### config.mk
export PLATFORM = ihp-sg13g2
export DESIGN_NAME = dvs_aer_transmitter
export DESIGN_NICKNAME = d
export VERILOG_FILES = /design/src/rtl/dvs_ravens_pkg.sv /design/src/rtl/sync_2ff.sv /design/src/rtl/dvs_aer_transmitter.sv
export SDC_FILE = /design/constraint.sdc
export NUM_CORES = 1
export LEC_CHECK = 0
export BUFFER_PORTS_ARGS = -buffer_cell sg13g2_buf_1
export CAP_MARGIN = 5
export CORE_MARGIN = 18
export CORE_UTILIZATION = 48
export DETAILED_ROUTE_END_ITERATION = 16
export GPL_ROUTABILITY_DRIVEN = 0
export PLACE_DENSITY = 0.71
export REMOVE_ABC_BUFFERS = 1
export SLEW_MARGIN = 20
export SYNTH_ARGS = -nofsm -noshare
export SYNTH_HDL_FRONTEND = slang
export SYNTH_SLANG_ARGS = --single-unit
### constraint.sdc
create_clock -name clk -period 2.3 [get_ports clk]
set_input_delay 0.115 -clock clk [delete_from_list [all_inputs] [get_ports clk]]
set_output_delay 0.115 -clock clk [all_outputs]
set_load 0.05 [all_outputs]
### src/rtl/dvs_ravens_pkg.sv
// -----------------------------------------------------------------------------
// dvs_ravens_pkg
//   Shared constants for the DVS sensor interface blocks, plus the state type
//   of the AER transmitter FSM and helpers that build the two AER bus words.
//
//   Y word : {1'b0, y[8:0]}          sent with xsel = 0
//   X word : {x[8:0], polarity}      sent with xsel = 1
// -----------------------------------------------------------------------------
package dvs_ravens_pkg;

  localparam int DVS_X_ADDR_BITS = 9;
  localparam int DVS_Y_ADDR_BITS = 9;
  localparam int DVS_WIDTH_PXLS  = 346;
  localparam int DVS_HEIGHT_PXLS = 260;
  localparam int CLK_PERIOD_NS   = 10;
  localparam int AER_BUS_BITS    = 10;

  typedef enum logic [2:0] {
    AER_TX_IDLE    = 3'd0,
    AER_TX_SETUP_Y = 3'd1,
    AER_TX_REQ_Y   = 3'd2,
    AER_TX_REL_Y   = 3'd3,
    AER_TX_SETUP_X = 3'd4,
    AER_TX_REQ_X   = 3'd5,
    AER_TX_REL_X   = 3'd6
  } aer_tx_state_t;

  function automatic logic [AER_BUS_BITS-1:0] aer_y_word(
    input logic [DVS_Y_ADDR_BITS-1:0] y
  );
    return {1'b0, y[8:0]};
  endfunction

  function automatic logic [AER_BUS_BITS-1:0] aer_x_word(
    input logic [DVS_X_ADDR_BITS-1:0] x,
    input logic                       polarity
  );
    return {x[8:0], polarity};
  endfunction

endpackage

### src/rtl/sync_2ff.sv
// -----------------------------------------------------------------------------
// sync_2ff
//   Two-flop synchronizer for slowly changing asynchronous level signals
//   (handshake lines). Both flops reset to 0.
//
//   clk   in   destination clock
//   rst_n in   asynchronous active-low reset
//   d     in   asynchronous input
//   q     out  synchronized copy of d, two clk edges later
// -----------------------------------------------------------------------------
module sync_2ff #(
  parameter int WIDTH = 1
) (
  input  logic             clk,
  input  logic             rst_n,
  input  logic [WIDTH-1:0] d,
  output logic [WIDTH-1:0] q
);

  logic [WIDTH-1:0] meta;

  always_ff @(posedge clk or negedge rst_n) begin
    if (!rst_n) begin
      meta <= '0;
      q    <= '0;
    end else begin
      meta <= d;
      q    <= meta;
    end
  end

endmodule

### src/rtl/dvs_aer_transmitter.sv
// -----------------------------------------------------------------------------
// dvs_aer_transmitter
//   Sends DVS events over a four-phase AER link as a row (Y) word followed by
//   a column/polarity (X) word. The last row sent is cached; a following
//   event on the same row sends only the X word, unless the link has been
//   idle for ROW_TIMEOUT_CYCLES, after which the row is resent.
//
//   Input handshake: an event transfers on a rising clk edge where
//   in_valid & in_ready are both 1; in_ready is 1 only while the FSM is idle.
//   AER handshake: aer/xsel settle for SETUP_CYCLES (and until ack is low),
//   then req rises; req falls after ack rises; the word is done when ack falls.
//
//   clk, rst_n          clock, asynchronous active-low reset
//   in_valid/in_ready   event input handshake
//   in_x/in_y/in_polarity  event column, row, polarity
//   aer, xsel           AER data bus and word select (0 = Y, 1 = X)
//   req                 AER request (registered, high only in REQ states)
//   ack                 AER acknowledge, asynchronous to clk
//   busy                high whenever the FSM is not idle
//   state_dbg           current FSM state
// -----------------------------------------------------------------------------
module dvs_aer_transmitter
  import dvs_ravens_pkg::*;
#(
  parameter int SETUP_CYCLES       = 2,
  parameter int ROW_TIMEOUT_CYCLES = 1000
) (
  input  logic                       clk,
  input  logic                       rst_n,
  input  logic                       in_valid,
  output logic                       in_ready,
  input  logic [DVS_X_ADDR_BITS-1:0] in_x,
  input  logic [DVS_Y_ADDR_BITS-1:0] in_y,
  input  logic                       in_polarity,
  output logic [AER_BUS_BITS-1:0]    aer,
  output logic                       xsel,
  output logic                       req,
  input  logic                       ack,
  output logic                       busy,
  output aer_tx_state_t              state_dbg
);

  localparam int SETUP_W = (SETUP_CYCLES > 1) ? $clog2(SETUP_CYCLES) : 1;
  localparam int CNT_W   = $clog2(ROW_TIMEOUT_CYCLES + 1);

  localparam logic [SETUP_W-1:0] SETUP_LAST = SETUP_W'(SETUP_CYCLES - 1);
  localparam logic [SETUP_W-1:0] SETUP_ONE  = SETUP_W'(1);
  localparam logic [CNT_W-1:0]   CNT_MAX    = CNT_W'(ROW_TIMEOUT_CYCLES);
  localparam logic [CNT_W-1:0]   CNT_LAST   = CNT_W'(ROW_TIMEOUT_CYCLES - 1);
  localparam logic [CNT_W-1:0]   CNT_ONE    = CNT_W'(1);

  aer_tx_state_t              state;
  logic                       ack_s;
  logic [SETUP_W-1:0]         setup_cnt;
  logic [CNT_W-1:0]           idle_cnt;
  logic                       row_valid;
  logic                       row_hit;
  logic [DVS_Y_ADDR_BITS-1:0] last_y;
  logic [DVS_X_ADDR_BITS-1:0] x_reg;
  logic [DVS_Y_ADDR_BITS-1:0] y_reg;
  logic                       pol_reg;

  sync_2ff #(
    .WIDTH (1)
  ) u_ack_sync (
    .clk   (clk),
    .rst_n (rst_n),
    .d     (ack),
    .q     (ack_s)
  );

  assign in_ready  = (state == AER_TX_IDLE);
  assign busy      = (state != AER_TX_IDLE);
  assign state_dbg = state;

  // The idle cycle in which the counter would reach the timeout already
  // counts as expired, so an accept in that cycle resends the row.
  assign row_hit = row_valid && (in_y == last_y) && (idle_cnt < CNT_LAST);

  always_ff @(posedge clk or negedge rst_n) begin
    if (!rst_n) begin
      state     <= AER_TX_IDLE;
      req       <= 1'b0;
      aer       <= '0;
      xsel      <= 1'b0;
      setup_cnt <= '0;
      idle_cnt  <= '0;
      row_valid <= 1'b0;
      last_y    <= '0;
      x_reg     <= '0;
      y_reg     <= '0;
      pol_reg   <= 1'b0;
    end else begin
      unique case (state)
        AER_TX_IDLE: begin
          if (in_valid) begin
            x_reg     <= in_x;
            y_reg     <= in_y;
            pol_reg   <= in_polarity;
            idle_cnt  <= '0;
            setup_cnt <= '0;
            if (row_hit) begin
              state <= AER_TX_SETUP_X;
              aer   <= aer_x_word(in_x, in_polarity);
              xsel  <= 1'b1;
            end else begin
              state <= AER_TX_SETUP_Y;
              aer   <= aer_y_word(in_y);
              xsel  <= 1'b0;
            end
          end else if (idle_cnt != CNT_MAX) begin
            idle_cnt <= idle_cnt + CNT_ONE;
            if (idle_cnt == CNT_LAST) row_valid <= 1'b0;
          end
        end

        AER_TX_SETUP_Y, AER_TX_SETUP_X: begin
          // Hold the word for the full setup time, then also wait out any
          // ack still high from a previous handshake before requesting.
          if (setup_cnt != SETUP_LAST) begin
            setup_cnt <= setup_cnt + SETUP_ONE;
          end else if (!ack_s) begin
            req   <= 1'b1;
            state <= (state == AER_TX_SETUP_Y) ? AER_TX_REQ_Y : AER_TX_REQ_X;
          end
        end

        AER_TX_REQ_Y, AER_TX_REQ_X: begin
          if (ack_s) begin
            req   <= 1'b0;
            state <= (state == AER_TX_REQ_Y) ? AER_TX_REL_Y : AER_TX_REL_X;
          end
        end

        AER_TX_REL_Y: begin
          if (!ack_s) begin
            last_y    <= y_reg;
            row_valid <= 1'b1;
            setup_cnt <= '0;
            aer       <= aer_x_word(x_reg, pol_reg);
            xsel      <= 1'b1;
            state     <= AER_TX_SETUP_X;
          end
        end

        AER_TX_REL_X: begin
          if (!ack_s) state <= AER_TX_IDLE;
        end

        default: begin
          req   <= 1'b0;
          state <= AER_TX_IDLE;
        end
      endcase
    end
  end

endmodule
Word level (Yosys, flattened, before mapping) --
Cells that the tools add are included.
Word-level totals: flip-flop bits (word level) 57, input bits 23, output and inout port bits 17, logic and storage cells 85
Cells by class: $add $sub $neg 2, magnitude comparators 1, eq/ne operators 18, mux-type cells 31, bitwise gates (word level) 2, reduce and logical (&&, ||, !) cells 18
Operators with widths (number):
- 2-to-1 mux 10 bit | 5
- 2-to-1 mux 3 bit | 9
- case mux 10 bit (2 select lines) | 1
- case mux 3 bit (5 select lines) | 1
- != test 2 bit (second input constant) | 6
- 2-to-1 mux 1 bit | 11
- adder 10 x 1 -> 10 bit (second input constant) | 1
- equality test 10 bit (second input constant) | 1
- < comparator 10 bit (second input constant) | 1
- != test 10 bit (second input constant) | 1
- equality test 3 bit (second input constant) | 3
- equality test 9 bit | 1
- equality test 3 x 2 -> 1 bit (second input constant) | 2
- != test 2 x 1 -> 1 bit (second input constant) | 3
- case mux 1 bit (3 select lines) | 2
- AND reduction 2 bit | 3
- AND reduction 3 bit | 2
- AND reduction 6 bit | 1
- nonzero test 3 bit | 2
- AND reduction 5 bit | 1
- case mux 1 bit (2 select lines) | 2
- AND reduction 4 bit | 1
- nonzero test 2 bit | 2
- OR reduction 2 bit | 2
- 6 further kinds | 8

Longest topological paths before layout --
Gate-level depths: netlist of the first run.
depth in word-level cells 6, depth in mapped cells 8, gate-level depth less buffers 6

Hierarchy --
Synthesis of the first run repeated with hierarchy kept, for this count alone.
Unflattened totals: cell total of the unflattened synthesis 284, area, all modules 5061.8 um^2
By module, submodules not included:
- dvs_aer_transmitter | instances 1, cells each 282, area each 4963.8 um^2, sequential area each 2694.4 um^2
- sync_2ff | instances 1, cells each 2, area each 98.0 um^2, sequential area each 98.0 um^2

Least setup slack after synthesis of the first run --
No wires, ideal clock.
path kind register to register, start point register state[1] (netlist: state_dbg[1]), end point register idle_cnt[9], library setup time 128 ps, data arrival time 1397 ps, required time 2172 ps, path slack 775 ps, stages on the path, launching flop included 8, path buffers 2, clock period less this slack 1525 ps, cells stage by stage dfrbpq_1 -> buf_4 -> nor3_2 -> inv_1 -> buf_2 -> nor3_1 -> a21oi_1 -> o21ai_1
On the way: longest elaborated chain between the ends 2
RTL lines:
- from (decl) | line dvs_aer_transmitter.sv:52 | aer_tx_state_t state;
- from (signal assigned) | line dvs_aer_transmitter.sv:124 | state <= (state == AER_TX_SETUP_Y) ? AER_TX_REQ_Y : AER_TX_REQ_X;
- from (signal assigned) | line dvs_aer_transmitter.sv:131 | state <= (state == AER_TX_REQ_Y) ? AER_TX_REL_Y : AER_TX_REL_X;
- logical NOT 3 bit
- via in_ready | line dvs_aer_transmitter.sv:31 | output logic in_ready,
- AND reduction 2 bit (no source line)
- to (signal assigned) | line dvs_aer_transmitter.sv:112 | idle_cnt <= idle_cnt + CNT_ONE;
- to (decl) | line dvs_aer_transmitter.sv:55 | logic [CNT_W-1:0] idle_cnt;
The timed path passes the listed nets, and every way through them passes these cells. A chain may end at the register's enable or synchronous reset.

Worst setup path in the final report of the first run --
start point register state[2] (netlist: state_dbg[2]), end point output port busy
On the way: longest elaborated chain between the ends 1
RTL lines:
- nonzero test 3 bit | line dvs_aer_transmitter.sv:73 | assign busy = (state != AER_TX_IDLE);
- to (decl) | line dvs_aer_transmitter.sv:39 | output logic busy,
Every way passes these cells.

==> metrics.md, run 1 <==
| Metric | Value |
|---|---|
| Post-layout util | `59.6%` |
| Ports | `40` |
| Pin count of the biggest net entering global routing | `17` |
| Placed cell areas | `roughly 5300 sq um` |
| Slew margin rel. | `about nine tenths` |
| Synth cell types | `31` |
| Die Span X | `138 um` |
| Non-filler cells, final | `345` |
| Synthesis-to-finish area growth | `19.8%` |
| Final HPWL DP | `between 6000 and 7000 um` |
| Drt total wl | `~8900 um` |
| Yosys top cell by area | `dfrbpq_1` |
| Worst slew pin tran | `0.295 ns` |
| Failing checks | `fanout limit` |
| Wire per inst | `between 20 and 30 um` |
| CTS Root Buffer Type | `buf_4` |
| Setup repair after global routing missed its margin | `false` |
| Share of cells above drive strength 1 | `6.09%` |
| Row cnt | `26` |
| Cells after DPL | `310` |
| Number of buffers created by CTS | `17` |
| Place WS | `roughly 0.82 ns` |
| Core box area | `9950 sq um` |
| Max-Cap Viols | `0` |
| TritonRoute pass-1 iters | `4` |
| Hold Crit Class | `primary input to register` |
| Metal2 Use GR | `17.0%` |
| Top cell type's share of synthesized area | `56.4%` |
| Crit path required time | `~2.2 ns` |
| CTS tree | `done` |
| Well Taps | `0` |
| Vias in the first global route | `~2,300` |
| Most used routing layer | `Metal2` |
| Fmax achieved | `around 620 MHz` |
| Setup_tns | `0 ns` |
| GRT Metal4 Usage | `0%` |
| Leakage | `292 nW` |
| Gr usage total | `6.74%` |
| Post-CTS Setup Inserts | `0` |
| Grt total ovfl | `0` |
| Largest registers | `aer (10), idle_cnt (10)` |
| Most common cell in the netlist | `dfrbpq_1` |
| # nets final | `363` |
| Fin area | `5930 sq um` |
| Fin. max-slew vios | `0` |
| Detail Route Antenna Nets | `0` |
| Final Hold Fails | `0` |
| Synth Instances | `around 260` |
| Kind of critical path | `register to primary output` |
| Max VDD drop | `around 8.4 mV` |
| Initial antenna violation count | `0` |
| Clk sinks | `57` |
| Synth top area cells | `dfrbpq_1 (56%), mux2_1 (9.9%), o21ai_1 (5.1%)` |
| Number of diodes | `0` |
| Yosys Warn Count | `1` |
| PD cells | `slightly below 700 nW/um^2` |
| Yosys reg bits | `57` |
| Vias per inst | `between 6 and 7` |
| Commonest cells post-synth | `dfrbpq_1 (57), nand2_1 (30), o21ai_1 (28)` |
| Synthesized area per cell | `slightly below 20 sq um` |
| Die ar. | `~19,000 sq um` |
| Clock buffer depth | `2` |
| Grt Metal3 use | `between 10% and 20%` |
| Clock slew at reported path FFs | `~0.03 ns` |
| H-tree lvl count | `4` |
| Clock Latency Late Sink | `0.33 ns` |
| Arrival time worst endpoint | `1.51 ns` |
| Max-fanout violation count | `1` |
| Register area share after synthesis | `56.4%` |
| CP max FO | `8` |
| First-iteration detailed-routing DRC count | `around 180` |
| Initial Utilization | `49.7%` |
| Die Y | `138 um` |
| Global-route wire length before repair | `approximately 14,000 um` |
| Tcrit/Tclk final | `70.6%` |
| Status | `finished, violations left` |
| Worst Skew | `between 0.005 and 0.006 ns` |
| Via count | `2,191` |
| Ys flop type | `dfrbpq_1` |
| Mapped cell area | `4950 sq um` |
| Setup violators final | `0` |
| Port Buffer Count | `39` |
| Min Tclk post-route | `1.62 ns` |
| Residual DRC count | `0` |
| Startpoint types | `register` |
| Critical Path Sink Type | `primary output` |
| Fin worst setup slack | `0.676 ns` |
-- cell type report --
| class | instances | area, sq um |
|---|---|---|
| timing repair buffer | 78 | 666 |
| fill | 512 | 4030 |
| clock buffer | 17 | 392 |
| clock inverter | 7 | 38.1 |
| multi-input combinational | 179 | 2000 |
| sequential | 57 | 2790 |
| inverter | 7 | 38.1 |
-- cells by family (layout without fill, tap and decap cells) --
kind of cell,count (synthesis),after routing,share of synthesized area (%)
DFF,57,57,56.4
muxes,27,27,9.90
xor gates and xnor gates,13,13,3.81
buffers and inverters,19,109,3.15
AOI/OAI and AO/OA,64,64,13.3
and+or+nand+nor,75,75,13.4
-- metrics by stage --
step	total power, mW	hold slack (ns)
after floorplan	2.86	0.147
after global routing	4.21	0.000228
after detailed placement	3.17	0.190
after global placement	3.14	0.186
final	4.01	0.00918
after CTS	4.03	0.0000299
-- worst paths after layout --
path,slack (ns),end,depth (start not counted),from
setup / recovery,0.68,busy,5,state_dbg[2]
hold / removal,0.009,x_reg[3],2,in_x[3]
setup reg to reg,0.80,x_reg[3],6,state_dbg[2]
hold reg to reg,0.20,u_ack_sync.q,0,u_ack_sync.meta
max in group asynchronous,1.57,last_y[4],4,rst_n
min in group asynchronous,0.09,x_reg[4],1,rst_n
-- report_power, final --
part	total [mW]	switching, mW	internal [mW]
Combinational	1.12	0.669	0.446
Sequential	2.07	0.169	1.90
Clock	0.829	0.297	0.532
Total	4.01	1.13	2.88
-- cell usage in the layout (no fill, tap or decap) --
master         netlist  routed
nor3_2               1       1
or2_1                1       1
a21o_1               5       5
mux2_1              27      27
o21ai_1             28      28
nand2_2              1       1
nor4_1               3       3
inv_1                7      14
buf_4                3       1
and3_1               2       2
buf_1                4      67
and4_1               2       2
and3_2               1       1
nor3_1               3       3
nand3b_1             1       1
a221oi_1             8       8
a22oi_1             10      10
a21oi_1             13      13
nand2_1             30      30
nor2b_1              2       2
or3_1                1       1
nand2b_1             1       1
and2_1               8       8
xnor2_1              9       9
nor2_1               9       9
dfrbpq_1            57      57
xor2_1               4       4
nor2b_2              1       1
nand4_1              3       3
dlygate4sd3_1        0      11
nand3_1              5       5
buf_8                0      16
-- routing by layer --
metal   up-vias  wire length (um)
Metal1     1134                 -
Metal2     1031              4700
Metal3       26              4140
Metal4        0               104
Metal5        -                 0
-- critical path, stage by stage, from the launching register on --
cell and delay (ns):
dfrbpq_1 0.20, buf_1 0.16, nor3_2 0.25, inv_1 0.18, buf_1 0.17, buf_1 0.21
-- timing repair --
action | CTS | global route
resized for setup | 0 | 0
endpoints found under the setup margin | 0 | 0
hold endpoints to repair | 11 | 1
hold buffers | 10 | 1
(Power assumes the default switching activity.)
==> run 2: changes to the inputs <==
--- a/config.mk
+++ b/config.mk
@@ -5,13 +5,14 @@
 export SDC_FILE = /design/constraint.sdc
 export NUM_CORES = 1
 export LEC_CHECK = 0
+export ABC_AREA = 1
 export BUFFER_PORTS_ARGS = -buffer_cell sg13g2_buf_1
 export CAP_MARGIN = 5
 export CORE_MARGIN = 18
 export CORE_UTILIZATION = 48
 export DETAILED_ROUTE_END_ITERATION = 16
 export GPL_ROUTABILITY_DRIVEN = 0
-export PLACE_DENSITY = 0.71
+export PLACE_DENSITY = 0.74
 export REMOVE_ABC_BUFFERS = 1
 export SLEW_MARGIN = 20
 export SYNTH_ARGS = -nofsm -noshare
==> constraint.sdc (replaced) <==
create_clock -name clk -period 1.48 [get_ports clk]
set_input_delay 0.074 -clock clk [delete_from_list [all_inputs] [get_ports clk]]
set_output_delay 0.074 -clock clk [all_outputs]
set_load 0.05 [all_outputs]
==> metrics.md, run 2 <==
| Metric | Value |
|---|---|
| Fmax achieved | `between 700 and 800 MHz` |
| Synth cell types | `27 (was 31)` |
| Hold WS | `0.0528 ns (was 0.00918 ns)` |
| Initial antenna violation count | `0 (unchanged)` |
| Post-layout util | `59.6% (about the same)` |
| # nets final | `461 (was 363)` |
| Largest registers | `aer (10), idle_cnt (10) (unchanged)` |
| Min Tclk post-route | `1.28 ns` |
| Fin area | `6330 sq um (was 5930 sq um)` |
| Gr usage total | `7.13% (was 6.74%)` |
| Die Span X | `141 um (was 138 um)` |
| Pin count of the biggest net entering global routing | `17 (unchanged)` |
| H-tree lvl count | `4 (unchanged)` |
| Grt total ovfl | `0 (unchanged)` |
| Detail Route Antenna Nets | `0 (unchanged)` |
| Clock slew at reported path FFs | `0.03 ns (about the same)` |
| Setup repair after global routing missed its margin | `false (unchanged)` |
| Die Y | `141 um (was 138 um)` |
| Yosys Warn Count | `1 (unchanged)` |
| Yosys reg bits | `57 (unchanged)` |
| Port Buffer Count | `39 (unchanged)` |
| Hold Crit Class | `primary input to register (unchanged)` |
| Critical Path Sink Type | `register (was primary output)` |
| Yosys top cell by area | `dfrbpq_1 (unchanged)` |
| Tcrit/Tclk final | `86.6%` |
| Setup_tns | `0 ns (unchanged)` |
| Max-Cap Viols | `0 (unchanged)` |
| Setup violators final | `0 (unchanged)` |
| Worst slew pin tran | `0.260 ns (was 0.295 ns)` |
| Synthesis-to-finish area growth | `20.7% (was 19.8%)` |
| Synth top area cells | `dfrbpq_1 (53%), nand2_1 (12%), a21oi_1 (5.9%) (was dfrbpq_1 (56%), mux2_1 (9.9%), o21ai_1 (5.1%))` |
| Clk sinks | `57 (unchanged)` |
| Status | `finished, violations left (unchanged)` |
| Synth Instances | `345 (was 255)` |
| First-iteration detailed-routing DRC count | `171 (was 182)` |
| Vias per inst | `5.71 (was 6.35)` |
| Core box area | `10,600 sq um (was 9950 sq um)` |
| Vias in the first global route | `2,592 (was 2,277)` |
| Drt total wl | `9480 um (was 8940 um)` |
| Kind of critical path | `register to register (was register to primary output)` |
| Wire per inst | `21.4 um (was 25.9 um)` |
| Leakage | `308 nW (was 292 nW)` |
| Residual DRC count | `0 (unchanged)` |
| Initial Utilization | `49.3% (was 49.7%)` |
| Top cell type's share of synthesized area | `53.2% (was 56.4%)` |
| Startpoint types | `register (unchanged)` |
| CTS Root Buffer Type | `buf_4 (unchanged)` |
| Number of buffers created by CTS | `17 (unchanged)` |
| Row cnt | `27 (was 26)` |
| Commonest cells post-synth | `nand2_1 (84), dfrbpq_1 (57), inv_1 (37) (was dfrbpq_1 (57), nand2_1 (30), o21ai_1 (28))` |
| Clock Latency Late Sink | `0.33 ns (about the same)` |
| Resize count post-CTS | `0 (unchanged)` |
| Via count | `2,528 (was 2,191)` |
| Global-route wire length before repair | `15,600 um (was 14,400 um)` |
| Commonest non-fill, non-tap cell in the layout | `nand2_1 (was buf_1)` |
| Failing checks | `fanout limit (unchanged)` |
| Final HPWL DP | `7040 um (was 6510 um)` |
| Most common cell in the netlist | `nand2_1 (was dfrbpq_1)` |
| Worst Skew | `0.00503 ns (was 0.00572 ns)` |
| Number of diodes | `0 (unchanged)` |
| Clock buffer depth | `2 (unchanged)` |
| Well Taps | `0 (unchanged)` |
| Final Hold Fails | `0 (unchanged)` |
| TritonRoute pass-1 iters | `4 (unchanged)` |
| Ys flop type | `dfrbpq_1 (unchanged)` |
| CP max FO | `7 (was 8)` |
| WHS Path Cells | `4 (was 2)` |
| Placed cell areas | `5580 sq um (was 5320 sq um)` |
| Synthesized area per cell | `15.2 sq um (was 19.4 sq um)` |
| Slew margin rel. | `89.6% (was 88.3%)` |
| Register area share after synthesis | `53.2% (was 56.4%)` |
| PD cells | `1010 nW/um^2 (was 677 nW/um^2)` |
| Max VDD drop | `8.02 mV (was 8.37 mV)` |
| Worst Reg2Reg Path Length in Cells | `11 (was 6)` |
| Share of cells above drive strength 1 | `9.03% (was 6.09%)` |
| Ports | `40 (unchanged)` |
| Arrival time worst endpoint | `1.50 ns (was 1.51 ns)` |
| Total Power | `6.42 mW (was 4.01 mW)` |
| Post-CTS Setup Inserts | `0 (unchanged)` |
| Fin. max-slew vios | `0 (unchanged)` |
| Most frequent cells in the layout | `nand2_1 (84), buf_1 (66), dfrbpq_1 (57) (was buf_1 (67), dfrbpq_1 (57), nand2_1 (30))` |
| Max-fanout violation count | `1 (unchanged)` |
| Mapped cell area | `5250 sq um (was 4950 sq um)` |
| Crit path required time | `1.70 ns (was 2.18 ns)` |
| Die ar. | `19,800 sq um (was 18,900 sq um)` |
| CTS tree | `done (unchanged)` |
[run 2: cell type report]
type / instances / area, sq um
Inverter: 42 / 245
Clock inverter: 7 / 38.1
Timing Repair Buffer: 88 / 824
Fill cell: 564 / 4300
Multi-Input combinational cell: 232 / 2040
Sequential cell: 57 / 2790
Clock buffer: 17 / 392
[run 2: through the flow]
step	std cells	setup WS, ns
floorplan	331	-0.297
global placement	399	0.269
detailed placement	399	0.214
CTS	443	0.193
global route	443	0.0448
finish	443	0.199
[run 2: routing by layer]
metal	GRT usage (%)	wire, um
Metal2	19.3	5170
Metal5	0	5
Metal4	0.332	470
Metal3	10.1	3830
[run 2: kinds of logic after synthesis]
logic type / after synthesis / synth area share, %
AO/OA/AOI/OAI: 58 / 10.5
buffers and inverters: 56 / 7.85
flip-flops: 57 / 53.2
multiplexers: 4 / 1.38
XOR/XNOR: 7 / 1.94
AND/OR/NAND/NOR: 163 / 25.1
[run 2: what timing repair did]
item                       in CTS  in global routing
setup endpoints to repair       0                  0
hold endpoints to repair       21                  0
hold buffers                   20                  0
[run 2: critical path, cell delays in order (launching register included)]
cell      delay [ns]
dfrbpq_1        0.19
inv_1           0.05
nor2_1          0.11
nand2b_1        0.13
nor2_1          0.11
nor2_2          0.10
nand2_2         0.07
buf_1           0.16
nand2_1         0.09
nand3_1         0.05
nand2_1         0.07
nand2_1         0.04
[run 2: path summary, 6_finish.rpt]
| path | start | end | slack, ns |
|---|---|---|---|
| setup / recovery | idle_cnt[6] | aer[1] | 0.20 |
| hold / removal | in_valid | idle_cnt[9] | 0.05 |
| setup reg to reg | idle_cnt[6] | aer[1] | 0.20 |
| hold reg to reg | u_ack_sync.meta | u_ack_sync.q | 0.19 |
| max in group asynchronous | rst_n | aer[7] | 1.04 |
| min in group asynchronous | rst_n | aer[6] | 0.16 |
[run 2: power breakdown]
part	total [mW]	switching, mW	internal, mW
combinational	1.98	1.35	0.633
sequential	3.16	0.201	2.96
clock	1.28	0.455	0.827
total	6.42	2.01	4.42
==> run 3: changes to the inputs <==
--- a/config.mk
+++ b/config.mk
@@ -8,7 +8,6 @@
 export ABC_AREA = 1
 export BUFFER_PORTS_ARGS = -buffer_cell sg13g2_buf_1
 export CAP_MARGIN = 5
-export CORE_MARGIN = 18
 export CORE_UTILIZATION = 48
 export DETAILED_ROUTE_END_ITERATION = 16
 export GPL_ROUTABILITY_DRIVEN = 0
==> metrics.md, run 3 (same netlist as run 2, synthesis figures left out) <==
| Metric | Value |
|---|---|
| Status | `finished, violations left (unchanged)` |
| Failing checks | `fanout limit (unchanged)` |
| Residual DRC count | `0 (unchanged)` |
| Grt total ovfl | `0 (unchanged)` |
| PD cells | `1020 nW/um^2 (was 1010 nW/um^2)` |
| Commonest non-fill, non-tap cell in the layout | `nand2_1 (unchanged)` |
| Number of diodes | `0 (unchanged)` |
| Setup violators final | `0 (unchanged)` |
| Kind of critical path | `register to register (unchanged)` |
| Resize count post-CTS | `0 (unchanged)` |
| Die Y | `140 um (was 141 um)` |
| Multi-input logic area | `2040 sq um (unchanged)` |
| Slowest CP cell | `dfrbpq_1 (unchanged)` |
| Final Hold Fails | `0 (unchanged)` |
| Critical Path Sink Type | `register (unchanged)` |
| Well Taps | `0 (unchanged)` |
| Min Tclk post-route | `1.27 ns (was 1.28 ns)` |
| Max VDD drop | `10.8 mV (was 8.02 mV)` |
| Startpoint types | `register (unchanged)` |
| Routed wl Metal3 | `4100 um (was 3830 um)` |
| Slew margin rel. | `91.0% (was 89.6%)` |
| Synthesis-to-finish area growth | `20.4% (was 20.7%)` |
| First-iteration detailed-routing DRC count | `169 (was 171)` |
| Clk sinks | `57 (unchanged)` |
| Number of buffers created by CTS | `17 (unchanged)` |
| Wire per inst | `21.7 um (was 21.4 um)` |
| CP peak stage delay | `0.26 ns (was 0.19 ns)` |
| Initial antenna violation count | `0 (unchanged)` |
| Clock Latency Late Sink | `0.32 ns (was 0.33 ns)` |
| Leakage | `312 nW (was 308 nW)` |
| Final HPWL DP | `7050 um (was 7040 um)` |
| Worst slew pin tran | `0.227 ns (was 0.260 ns)` |
| Fmax achieved | `790 MHz (was 780 MHz)` |
| CTS tree | `done (unchanged)` |
| Via count | `2,557 (was 2,528)` |
| Crit-path cells | `nor2_2 -> nand2_2 -> o21ai_1 -> nor2_2 -> inv_4 -> buf_1 -> a21oi_1 -> a22oi_1 (was inv_1 -> nor2_1 -> nand2b_1 -> nor2_1 -> nor2_2 -> nand2_2 -> buf_1 -> nand2_1 -> nand3_1 -> nand2_1 -> nand2_1)` |
| Arrival time worst endpoint | `1.46 ns (was 1.50 ns)` |
| Clock buffer depth | `2 (unchanged)` |
| CTS Root Buffer Type | `buf_4 (unchanged)` |
| Tcrit/Tclk final | `85.5% (was 86.6%)` |
| DRT Metal2 WL | `5060 um (was 5170 um)` |
| CP max FO | `8 (was 7)` |
| Max-fanout violation count | `1 (unchanged)` |
| Largest registers | `aer (10), idle_cnt (10) (unchanged)` |
| DR WL Metal4 | `439 um (was 470 um)` |
| Initial Utilization | `49.3% (unchanged)` |
| Place WS | `0.220 ns (was 0.214 ns)` |
| Worst Skew | `0.00248 ns (was 0.00503 ns)` |
| Fin worst setup slack | `0.215 ns (was 0.199 ns)` |
| Fin. max-slew vios | `0 (unchanged)` |
| Core box area | `10,600 sq um (unchanged)` |
| Global-route wire length before repair | `15,700 um (was 15,600 um)` |
| Die ar. | `19,500 sq um (was 19,800 sq um)` |
| Total Power | `6.43 mW (was 6.42 mW)` |
| Ports | `40 (unchanged)` |
| Pin count of the biggest net entering global routing | `17 (unchanged)` |
| Vias in the first global route | `2,634 (was 2,592)` |
| Most frequent cells in the layout | `nand2_1 (84), buf_1 (66), dfrbpq_1 (57) (unchanged)` |
| Max-Cap Viols | `0 (unchanged)` |
| Clock slew at reported path FFs | `0.03 ns (about the same)` |
| Gr usage total | `7.14% (was 7.13%)` |
| TritonRoute pass-1 iters | `4 (unchanged)` |
| Register area | `2790 sq um (unchanged)` |
| Share of cells above drive strength 1 | `9.05% (was 9.03%)` |
| Die Span X | `140 um (was 141 um)` |
| H-tree lvl count | `4 (unchanged)` |
| Port Buffer Count | `39 (unchanged)` |
| Drt total wl | `9590 um (was 9480 um)` |
| Setup repair after global routing missed its margin | `false (unchanged)` |
| Detail Route Antenna Nets | `0 (unchanged)` |
| Fill cells | `553 (was 564)` |
| # nets final | `460 (was 461)` |
| Critical path's most frequent cell | `nor2_2 (was nand2_1)` |
| Crit path required time | `1.67 ns (was 1.70 ns)` |
| Hold Crit Class | `primary input to register (unchanged)` |
| Row cnt | `27 (unchanged)` |
| Vias per inst | `5.79 (was 5.71)` |
## run 3: changes by cell type in the layout (fill, tap and decap cells not counted)
cell           change
dlygate4sd3_1      -1
## run 3: metrics by stage
stage	hold WS, ns	util, %	cells	area [sq um]	TNS, ns
finish	0.0247	59.4	442	6320	0
floorplan	0.106	-	331	5080	-6.81
global placement	0.162	52.4	399	5580	0
CTS	0.0129	59.4	442	6320	0
global route	0.00487	59.4	442	6320	0
detailed placement	0.164	52.4	399	5580	0
## run 3: critical path, delay by kind of cell, from the launching register on
| kind | cells | cell delay, ns |
|---|---|---|
| compound gates | 3 | 0.33 |
| buf+inv | 2 | 0.23 |
| flops | 1 | 0.26 |
| simple gates | 3 | 0.31 |
## run 3: area by class of cell
| cell class | count | area share [%] |
|---|---|---|
| inverters | 42 | 3.88 |
| repair buffers | 87 | 12.8 |
| clock inverters | 7 | 0.603 |
| flip-flops and latches | 57 | 44.2 |
| clock buffers | 17 | 6.21 |
| multi-input cells | 232 | 32.3 |
## run 3: final timing paths
path                            slack, ns  cells after the start            to             from
worst min register to register       0.20                      0  u_ack_sync.q  u_ack_sync.meta
max in group asynchronous            0.93                      3      y_reg[7]            rst_n
worst max register to register       0.21                      8        aer[9]     state_dbg[1]
worst max-delay path                 0.21                      8        aer[9]     state_dbg[1]
min in group asynchronous            0.05                      1      x_reg[1]            rst_n
worst min-delay path                 0.02                      3      y_reg[7]          in_y[7]
## run 3: per-layer routing
layer / part of all wire, % / track usage [%]
Metal2: 53 / 19.1
Metal3: 43 / 10.4
Metal4: 4.6 / 0.0958
Metal5: 0 / 0
## run 3: timing repair
action,in CTS,in global routing
setup buffers,0,0
hold buffers,19,0
endpoints found under the hold margin,20,0
## run 3: report_power, final
group	switching (mW)	internal, mW
registers	0.198	2.96
logic	1.38	0.632
clock network	0.441	0.826
